<file path="src/rtl/tx_scheduler.sv">
// Two-requester round-robin transmit scheduler for the ASK/FSK transmitter.
// Times each frame internally and inserts a guard gap between frames.
module tx_scheduler #(
    parameter int MSG_W      = 5,
    parameter int CNT_W      = 3,
    parameter int BIT_CYCLES = 100,
    parameter int GAP_CYCLES = 4
) (
    input  logic             clk,
    input  logic             rst,
    input  logic             req0_valid,
    output logic             req0_ready,
    input  logic [MSG_W-1:0] req0_msg,
    input  logic             req0_mode,
    input  logic [CNT_W-1:0] req0_cnt,
    input  logic             req1_valid,
    output logic             req1_ready,
    input  logic [MSG_W-1:0] req1_msg,
    input  logic             req1_mode,
    input  logic [CNT_W-1:0] req1_cnt,
    output logic             send,
    output logic [MSG_W-1:0] msg,
    output logic             mode,
    output logic [CNT_W-1:0] cnt,
    output logic             busy,
    output logic             grant_id,
    output logic             frame_done
);

    localparam int F  = MSG_W * BIT_CYCLES;
    localparam int FW = (F > 1) ? $clog2(F) : 1;
    localparam int GW = $clog2(GAP_CYCLES + 1);

    typedef enum logic [1:0] {IDLE, SEND, GAP} state_t;

    state_t             state_q, state_d;
    logic [FW-1:0]      frame_cnt_q, frame_cnt_d;
    logic [GW-1:0]      gap_cnt_q, gap_cnt_d;
    logic               send_q, send_d;
    logic               busy_q, busy_d;
    logic               frame_done_q, frame_done_d;
    logic [MSG_W-1:0]   msg_q, msg_d;
    logic               mode_q, mode_d;
    logic [CNT_W-1:0]   cnt_q, cnt_d;
    logic               grant_id_q, grant_id_d;
    logic               last_grant_q, last_grant_d;
    logic               any_valid;
    logic               grant_sel;

    // Round-robin pick: on a tie the requester not served last wins.
    always_comb begin
        any_valid  = req0_valid | req1_valid;
        grant_sel  = (req0_valid && req1_valid) ? ~last_grant_q : req1_valid;
        req0_ready = (state_q == IDLE) && any_valid && !grant_sel;
        req1_ready = (state_q == IDLE) && any_valid && grant_sel;
    end

    // Next-state and registered-output computation for the frame FSM.
    always_comb begin
        state_d      = state_q;
        frame_cnt_d  = frame_cnt_q;
        gap_cnt_d    = gap_cnt_q;
        send_d       = send_q;
        busy_d       = busy_q;
        frame_done_d = 1'b0;
        msg_d        = msg_q;
        mode_d       = mode_q;
        cnt_d        = cnt_q;
        grant_id_d   = grant_id_q;
        last_grant_d = last_grant_q;
        case (state_q)
            IDLE: begin
                if (any_valid) begin
                    state_d      = SEND;
                    send_d       = 1'b1;
                    busy_d       = 1'b1;
                    frame_cnt_d  = '0;
                    frame_done_d = (F == 1);
                    grant_id_d   = grant_sel;
                    last_grant_d = grant_sel;
                    msg_d        = grant_sel ? req1_msg  : req0_msg;
                    mode_d       = grant_sel ? req1_mode : req0_mode;
                    cnt_d        = grant_sel ? req1_cnt  : req0_cnt;
                end
            end
            SEND: begin
                if (frame_cnt_q == FW'(F - 1)) begin
                    state_d   = GAP;
                    send_d    = 1'b0;
                    gap_cnt_d = '0;
                end else begin
                    frame_cnt_d  = frame_cnt_q + FW'(1);
                    frame_done_d = (frame_cnt_q == FW'(F - 2));
                end
            end
            GAP: begin
                if (gap_cnt_q == GW'(GAP_CYCLES - 1)) begin
                    state_d = IDLE;
                    busy_d  = 1'b0;
                end else begin
                    gap_cnt_d = gap_cnt_q + GW'(1);
                end
            end
            default: begin
                state_d = IDLE;
                send_d  = 1'b0;
                busy_d  = 1'b0;
            end
        endcase
    end

    // State, counters and all outputs; reset abandons any frame in flight.
    always_ff @(posedge clk) begin
        if (rst) begin
            state_q      <= IDLE;
            frame_cnt_q  <= '0;
            gap_cnt_q    <= '0;
            send_q       <= 1'b0;
            busy_q       <= 1'b0;
            frame_done_q <= 1'b0;
            msg_q        <= '0;
            mode_q       <= 1'b0;
            cnt_q        <= '0;
            grant_id_q   <= 1'b0;
            last_grant_q <= 1'b1;
        end else begin
            state_q      <= state_d;
            frame_cnt_q  <= frame_cnt_d;
            gap_cnt_q    <= gap_cnt_d;
            send_q       <= send_d;
            busy_q       <= busy_d;
            frame_done_q <= frame_done_d;
            msg_q        <= msg_d;
            mode_q       <= mode_d;
            cnt_q        <= cnt_d;
            grant_id_q   <= grant_id_d;
            last_grant_q <= last_grant_d;
        end
    end

    assign send       = send_q;
    assign busy       = busy_q;
    assign frame_done = frame_done_q;
    assign msg        = msg_q;
    assign mode       = mode_q;
    assign cnt        = cnt_q;
    assign grant_id   = grant_id_q;

endmodule

</file>
<file path="config.mk">
export PLATFORM = ihp-sg13g2
export DESIGN_NAME = tx_scheduler
export DESIGN_NICKNAME = d
export VERILOG_FILES = /design/src/rtl/tx_scheduler.sv
export SDC_FILE = /design/constraint.sdc
export NUM_CORES = 1
export LEC_CHECK = 0
export ABC_AREA = 1
export BUFFER_PORTS_ARGS = -buffer_cell sg13g2_buf_1
export CELL_PAD_IN_SITES_DETAIL_PLACEMENT = 0
export CELL_PAD_IN_SITES_GLOBAL_PLACEMENT = 1
export CORE_MARGIN = 17
export CORE_UTILIZATION = 45
export CTS_CLUSTER_DIAMETER = 200
export DETAILED_ROUTE_END_ITERATION = 10
export PLACE_DENSITY_LB_ADDON = 0.1
export SETUP_SLACK_MARGIN = 0.02
export SLEW_MARGIN = 20
export SYNTH_ARGS = -nofsm -noshare
export SYNTH_HDL_FRONTEND = slang
export SYNTH_SLANG_ARGS = --single-unit
</file>
<file path="constraint.sdc">
create_clock -name clk -period 1.42 [get_ports clk]
set_input_delay 0.213 -clock clk [delete_from_list [all_inputs] [get_ports clk]]
set_output_delay 0.213 -clock clk [all_outputs]
set_load 0.01 [all_outputs]
</file>
======== Word level (Yosys, flattened, before mapping) ========
Cells that the tools add are included.
operators by class
  add/sub/neg operators ................... 2
  equality and inequality tests ........... 10
  multiplexer cells ....................... 19
  bitwise logic cells ..................... 4
  reductions and logical operators ........ 15
operators with widths
  cell                 count
  $eq 9x9->1 const B   2
  $mux 9               2
  $pmux 9 s2           1
  $reduce_and 3->1     5
  $ne 2x2->1 const B   5
  $add 9x1->9 const B  1
  $mux 3               3
  $mux 2               3
  $pmux 1 s3           2
  $pmux 2 s3           1
  $pmux 3 s2           1
  $mux 1               5
  $mux 5               1
  $logic_and 1x1->1    4
  $reduce_bool 2->1    2
  $add 3x1->3 const B  1
  $eq 3x2->1 const B   1
  $not 1->1            3
  $reduce_or 3->1      1
  $eq 2x1->1 const B   1
  $eq 2x2->1 const B   1
  $logic_not 2->1      1
  $reduce_and 2->1     1
  $logic_not 1->1      1
  $or 1x1->1           1
storage, ports and cells
  flip-flop bits (word level) ............. 28
  input bits .............................. 22
  output and inout port bits .............. 15
  logic and storage cells ................. 61

======== Logic depth before layout (Yosys ltp) ========
Gate-level depths: netlist of the first run.
  depth after elaboration ................. 4
  gate-level depth with buffers ........... 9
  mapped depth without buffers ............ 9

======== Least setup slack after synthesis of the first run ========
No wires, ideal clock.
  path type ............................... register to register
  start ................................... register frame_cnt_q[0]
  end ..................................... register frame_cnt_q[8]
  setup time .............................. 117 ps
  arrival ................................. 749 ps
  data required time ...................... 1303 ps
  setup slack ............................. 554 ps
  cell stages (with the launch flop) ...... 10
  path buffers ............................ 0
  period minus slack after synthesis ...... 866 ps
  path through ............................ dfrbpq_1 -> nand2_2 -> nor2_2 -> nand2_2 -> nor2b_2 -> nand2_1 -> nand2_1 -> nand2_2 -> nor2_2 -> nor2_1
on the way
  word-level cells in the longest chain between the ends .. 3
  elaborated cells between the ends (all ways) .. 6
  classes of those cells .................. 1 x add/sub; 2 x eq/ne; 2 x mux; 1 x reduce/logical
ends and longest elaborated chain
  item                                            RTL line  source
  start: declaration                              37        logic [FW-1:0] frame_cnt_q, frame_cnt_d;
  start signal: assignment                        128       frame_cnt_q <= frame_cnt_d;
  $add 9x1->9 or $eq 9x9->1 (tied branches)       92, 87
  $mux 9 or $ne 2x2->1 (tied branches)            n/a
  $pmux 9 s2 or $reduce_and 3->1 (tied branches)  n/a
Parallel ways exist; a longest one is shown, timed or not. The select of a mux whose other input is x is not followed.
A chain may end at the register's enable or synchronous reset.

======== Final worst setup path of the first run ========
  start ................................... register state_q[1]
  end ..................................... output req1_ready
on the way
  word-level cells in the longest chain between the ends .. 3
ends and longest elaborated chain
  item                             RTL line  source
  start: declaration               36        state_t state_q, state_d;
  start signal: assignment         127       state_q <= state_d;
  $logic_not 2->1                  55        req1_ready = (state_q == IDLE) && any_valid && grant_sel;
  $logic_and 1x1->1 (2 in series)  55
  end: declaration                 17        output logic req1_ready,
No other way between the ends.

==> out/metrics.yaml, run 1 <==
status:
  outcome: "finished, final reports clean"
sta:
  clock_skew_ns: 0.005732
  rsz0062_at_grt: "false"
  slew_headroom_pct: 88.10
  setup_viol: 0
  fmax_ghz: 0.8322
  fin_hold_ws_ns: 0.1864
  setup_ws_ns: 0.2184
  fin_crit_sh_pct: 84.62
  tns_ns: 0
  drv_slew: 0
  hold_viol: 0
  worst_pin_slew_ns: 0.2983
  drv_fanout: 0
  finalWorstPathRequiredPeriod_ns: 1.202
die:
  die_area_um2: 12310
  start_util_pct: 48.63
  rows: 19
  fp.dieW_um: 111.0
  num_io_pins: 37
  tap-cell-count: 0
  dieHeight_um: 111.0
  core_um2: 5481
synthesis:
  synth_top_area_share_pct: 51.47
  synth_seq_area_share_pct: 51.47
  yosysWarnings: 1
  synth_top_area_cell: "dfrbpq_1"
  yosysUniqueCellTypes: 25
  synth-seq-cells: 28
  synth.avg_cell_area_um2: 14.89
  synth_common_cells: "38 x nand2_1, 28 x dfrbpq_1, 21 x a21oi_1"
  synth_flop_cell: "dfrbpq_1"
  syn_area_um2: 2665
  synth_cells: 179
  synth_most_common_cell: "nand2_1"
  synth.area.top_cells: "dfrbpq_1 51%, nand2_1 10%, a21oi_1 7.1%"
clock_tree:
  insertion_delay_ns: 0.20
  cts_resized: 0
  htreeDepth: 2
  cts_setup_buffers: 0
  cts_sinks: 28
  root_buffer: "buf_4"
  cts_tree: "done"
  clockBufferDepth: 2
  path_clk_slew_ns: 0.05
  cts_buffers: 5
  holdBufCountCts: 0
power_and_ir_drop:
  power_mw: 1.693
  power_density_nw_per_um2: 527.6
  swShare_pct: 20.20
  p_clk_share_pct: 17.5
  ir_drop_mv: 4.987
  p_switching_uw: 341.9
  p_leak_nw: 153.0
  comb_power_share_pct: 13.7
  intPower_mw: 1.351
  p_seq_share_pct: 68.7
setup_path:
  required_ns: 1.21
  cp_slowest_stage_delay_ns: 0.22
  start_kind: "flop"
  crit_family: "simple AND/OR/NAND/NOR gates"
  cp_max_fo: 7
  critPathArrivalTime_ns: 0.99
  cp.buffers_inverters: 1
  cp_slowest_cell: "dfrbpq_1"
  path_cells: "nor2_2, o21ai_1, nor2_2, buf_1"
  critPathKind: "reg -> out"
  crit_top_cell: "nor2_2"
  critPathCaptureType: "output pin"
placement:
  dp_cells: 245
  gp_congestion: 0.5642
  placed_area_um2: 3135
  portBuffers: 36
  hpwlAfterDp_um: 4028
  post-place-ws_ns: 0.2232
global_routing:
  grt_max_degree: 9
  grtUsageTotal_pct: 6.037
  grt_pass1_vias: 1389
  antenna_found_initial: 0
  grt_overflow_total: 0
  grt_pass1_wl_um: 8200
drt:
  finalWirelength_um: 5012
  vias: 1328
  drt-pass1-iter-count: 4
  wl_per_cell_um: 20.05
  via_per_inst: 5.312
  first_iter_violations: 82
  ant_nets: 0
  drc_errors: 0
job:
  drv_cap: 0
layout:
  fill_cells: 301
  fin_cells: 250
  n_antenna_cell: 0
  drive_above_1_share_pct: 10.80
  finalInstanceArea_um2: 3208
  syn_to_final_growth_pct: 20.35
  final_core_util_pct: 58.52
  finalNetCount: 274
min_path:
  hold_class: "in -> reg"
power groups by stage:
stage | registers [mW] | logic (mW) | clock network (mW)
after CTS | 1.16 | 0.233 | 0.313
after floorplan | 1.18 | 0.148 | 0
after global routing | 1.17 | 0.262 | 0.345
after global placement | 1.18 | 0.228 | 0
after detailed placement | 1.18 | 0.232 | 0
final | 1.16 | 0.233 | 0.296
flip-flops by register name, summed over array words and instances (netlist names), 2 cells and up:
signal and count:
frame_cnt_q 9, msg 5, cnt 3, gap_cnt_q 3, state_q 2
per-layer routing:
| layer | global-route usage, % | wire length (um) | vias up |
|---|---|---|---|
| Metal5 | 0 | 0 | - |
| Metal4 | 0 | 91 | 0 |
| Metal3 | 9.771 | 2344 | 15 |
| Metal2 | 15.02 | 2577 | 587 |
| Metal1 | - | - | 726 |
cell families after synthesis:
kind of cell	Yosys count	share of synthesized area [%]
XOR/XNOR	1	0.5446
other	1	0.2723
AO/OA/AOI/OAI	38	13.67
flip-flops	28	51.47
AND/OR/NAND/NOR	91	29.14
buffers and inverters	20	4.902
placed cells by master (no fill, tap or decap):
master / n
nor2b_1: 3
tiehi: 28
nand2_1: 38
nand3b_1: 1
nor2b_2: 2
nand4_1: 1
nor4_1: 1
a21oi_2: 1
xor2_1: 1
dfrbpq_1: 28
nor3_1: 3
buf_1: 43
nor3_2: 1
buf_4: 5
inv_2: 3
a21oi_1: 21
inv_1: 13
nor2_1: 16
nand2_2: 8
nand2b_1: 3
nand3_1: 7
nor2_2: 7
o21ai_1: 8
a22oi_1: 8
worst register-to-register path, stage by stage, from the launching register on:
cell      delay [ns]
dfrbpq_1        0.22
nor2_2          0.08
o21ai_1         0.16
nor2_2          0.17
buf_1           0.16
a22oi_1         0.08
a21oi_1         0.07
path summary, 6_finish.rpt:
path / startpoint / endpoint / slack, ns / cells after the start
setup / recovery: state_q[1] / req1_ready / 0.22 / 4
hold / removal: req1_msg[1] / msg[1] / 0.19 / 3
setup reg to reg: state_q[1] / msg[3] / 0.35 / 6
hold reg to reg: frame_cnt_q[7] / frame_cnt_q[7] / 0.32 / 2
layout make-up:
type | instances | area, um2 | share of cell area [%]
Clock buffer | 5 | 72.58 | 2.262
Timing Repair Buffer | 43 | 312.1 | 9.729
Sequential cell | 28 | 1372 | 42.76
Tie cell | 28 | 203.2 | 6.335
Inverter | 16 | 92.53 | 2.885
Multi-Input combinational cell | 130 | 1156 | 36.03
Note: power is estimated with default switching activity, not from simulation.
==> inputs of run 2 (changes only) <==
Settings changed: CORE_UTILIZATION 45 to 37.
Clock period 1.42 ns to 1 ns, I/O delays scaled along.
==> out/metrics.yaml, run 2 (synthesis results as in run 1) <==
job:
  drv_cap: 0
setup_path:
  required_ns: 0.85
  critPathCaptureType: "output pin"
  start_kind: "flop"
  cp_slowest_cell: "dfrbpq_2"
  path_cells: "nor2_2, o21ai_1, buf_2, nor2_2, buf_2, buf_2"
  critPathArrivalTime_ns: 0.87
  crit_top_cell: "buf_2"
  cp_slowest_stage_delay_ns: 0.21
  critPathKind: "reg -> out"
  cp_max_fo: 4
power_and_ir_drop:
  ir_drop_mv: 9.062
  p_leak_nw: 198.6
  power_density_nw_per_um2: 676.0
die:
  core_um2: 6706
  dieHeight_um: 118.9
  start_util_pct: 39.75
  num_io_pins: 37
  fp.dieW_um: 118.9
  die_area_um2: 14130
  tap-cell-count: 0
  rows: 21
clock_tree:
  htreeDepth: 2
  cts_buffers: 5
  root_buffer: "buf_4"
  path_clk_slew_ns: 0.05
  holdBufCountCts: 0
  insertion_delay_ns: 0.19
  cts_tree: "done"
  cts_sinks: 28
  clockBufferDepth: 2
global_routing:
  grt_pass1_wl_um: 8920
  grt_overflow_total: 0
  grtUsageTotal_pct: 5.625
  antenna_found_initial: 0
  grt_pass1_vias: 1487
  grt_max_degree: 9
layout:
  finalNetCount: 317
  syn_to_final_growth_pct: 41.66
  seqCellArea_um2: 1388
  largest_reg_flops: 9
  layout_commonest_cell: "buf_1"
  n_antenna_cell: 0
  final_core_util_pct: 56.30
  regMostFlops: "frame_cnt_q"
  most-common-layout-cells: "70 x buf_1, 28 x tiehi, 25 x nand2_1"
  multiInputGateArea_um2: 1277
  fill_cells: 401
  drive_above_1_share_pct: 28.33
placement:
  gp_congestion: 0.5152
  post-place-ws_ns: 0.02599
  hpwlAfterDp_um: 4335
  portBuffers: 36
min_path:
  hold_class: "in -> reg"
sta:
  drv_slew: 0
  clock_skew_ns: 0.002565
  worst_pin_slew_ns: 0.1913
  slew_headroom_pct: 92.37
  setup_ws_ns: -0.02269
  hold_viol: 0
  drv_fanout: 0
  setup_viol: 6
  tns_ns: -0.05656
  fin_crit_sh_pct: 102.3
  fmax_ghz: 0.9778
  finalWorstPathRequiredPeriod_ns: 1.023
  rsz0062_at_grt: "true"
drt:
  drc_errors: 0
  vias: 1486
  drt-pass1-iter-count: 4
  wl_per_cell_um: 20.08
  first_iter_violations: 52
  finalWirelength_um: 5882
  via_per_inst: 5.072
  ant_nets: 0
status:
  outcome: "finished, violations left"
  violations: "negative setup slack"
-- run 2: changes by cell type in the layout (fill, tap and decap cells not counted), moves of 9 or more --
cell	before	now
buf_1	43	70
nand2_1	38	25
nand2_2	8	21
buf_2	0	11
dfrbpq_1	28	19
dfrbpq_2	0	9
-- run 2: worst paths after layout --
path | startpoint | endpoint | slack (ns) | cells past startpoint
worst min-delay path | req1_msg[1] | msg[1] | 0.12 | 3
worst min register to register | frame_cnt_q[7] | frame_cnt_q[7] | 0.31 | 2
worst max register to register | state_q[0] | msg[0] | -0.01 | 9
worst max-delay path | state_q[0] | req1_ready | -0.02 | 6
-- run 2: report_power, final --
group	switching (mW)	internal [mW]
sequential	0.0333	1.62
combinational	0.271	0.219
clock	0.222	0.185
total	0.527	2.03
-- run 2: critical path: cells and delay by family (launching register included) --
kind	cells	cell delay, ns
buf+inv	3	0.28
flops	1	0.21
simple gates	2	0.13
compound gates	1	0.07
-- run 2: cell type report --
| cell class | instances | area share, % |
|---|---|---|
| Multi-Input combinational cell | 130 | 33.83 |
| Sequential cell | 28 | 36.76 |
| Inverter | 16 | 2.883 |
| Timing Repair Buffer | 86 | 19.22 |
| Tie cell | 28 | 5.382 |
| Clock buffer | 5 | 1.922 |
-- run 2: metrics by stage --
step	area, um2	instances	total power [mW]	hold slack (ns)
final	3776	293	2.553	0.1179
after floorplan	2861	206	1.889	0.2645
after global routing	3776	293	2.675	0.1114
after CTS	3449	280	2.483	0.1126
after detailed placement	3288	265	2.044	0.2949
after global placement	3288	265	2.034	0.2869
-- run 2: routing by layer --
| metal | share of wire, % | track usage (%) | routed length, um |
|---|---|---|---|
| Metal2 | 60 | 14.82 | 3500 |
| Metal3 | 38 | 8.444 | 2227 |
| Metal4 | 2.6 | 0 | 151 |
| Metal5 | 0.017 | 0 | 1 |
-- run 2: what timing repair did --
| item | 4_1_cts | 5_1_grt |
|---|---|---|
| endpoints found under the setup margin | 7 | 29 |
| setup buffers | 10 | 14 |
| gates resized for setup | 6 | 54 |
| pin swaps | 4 | 12 |
| gates cloned | 0 | 0 |
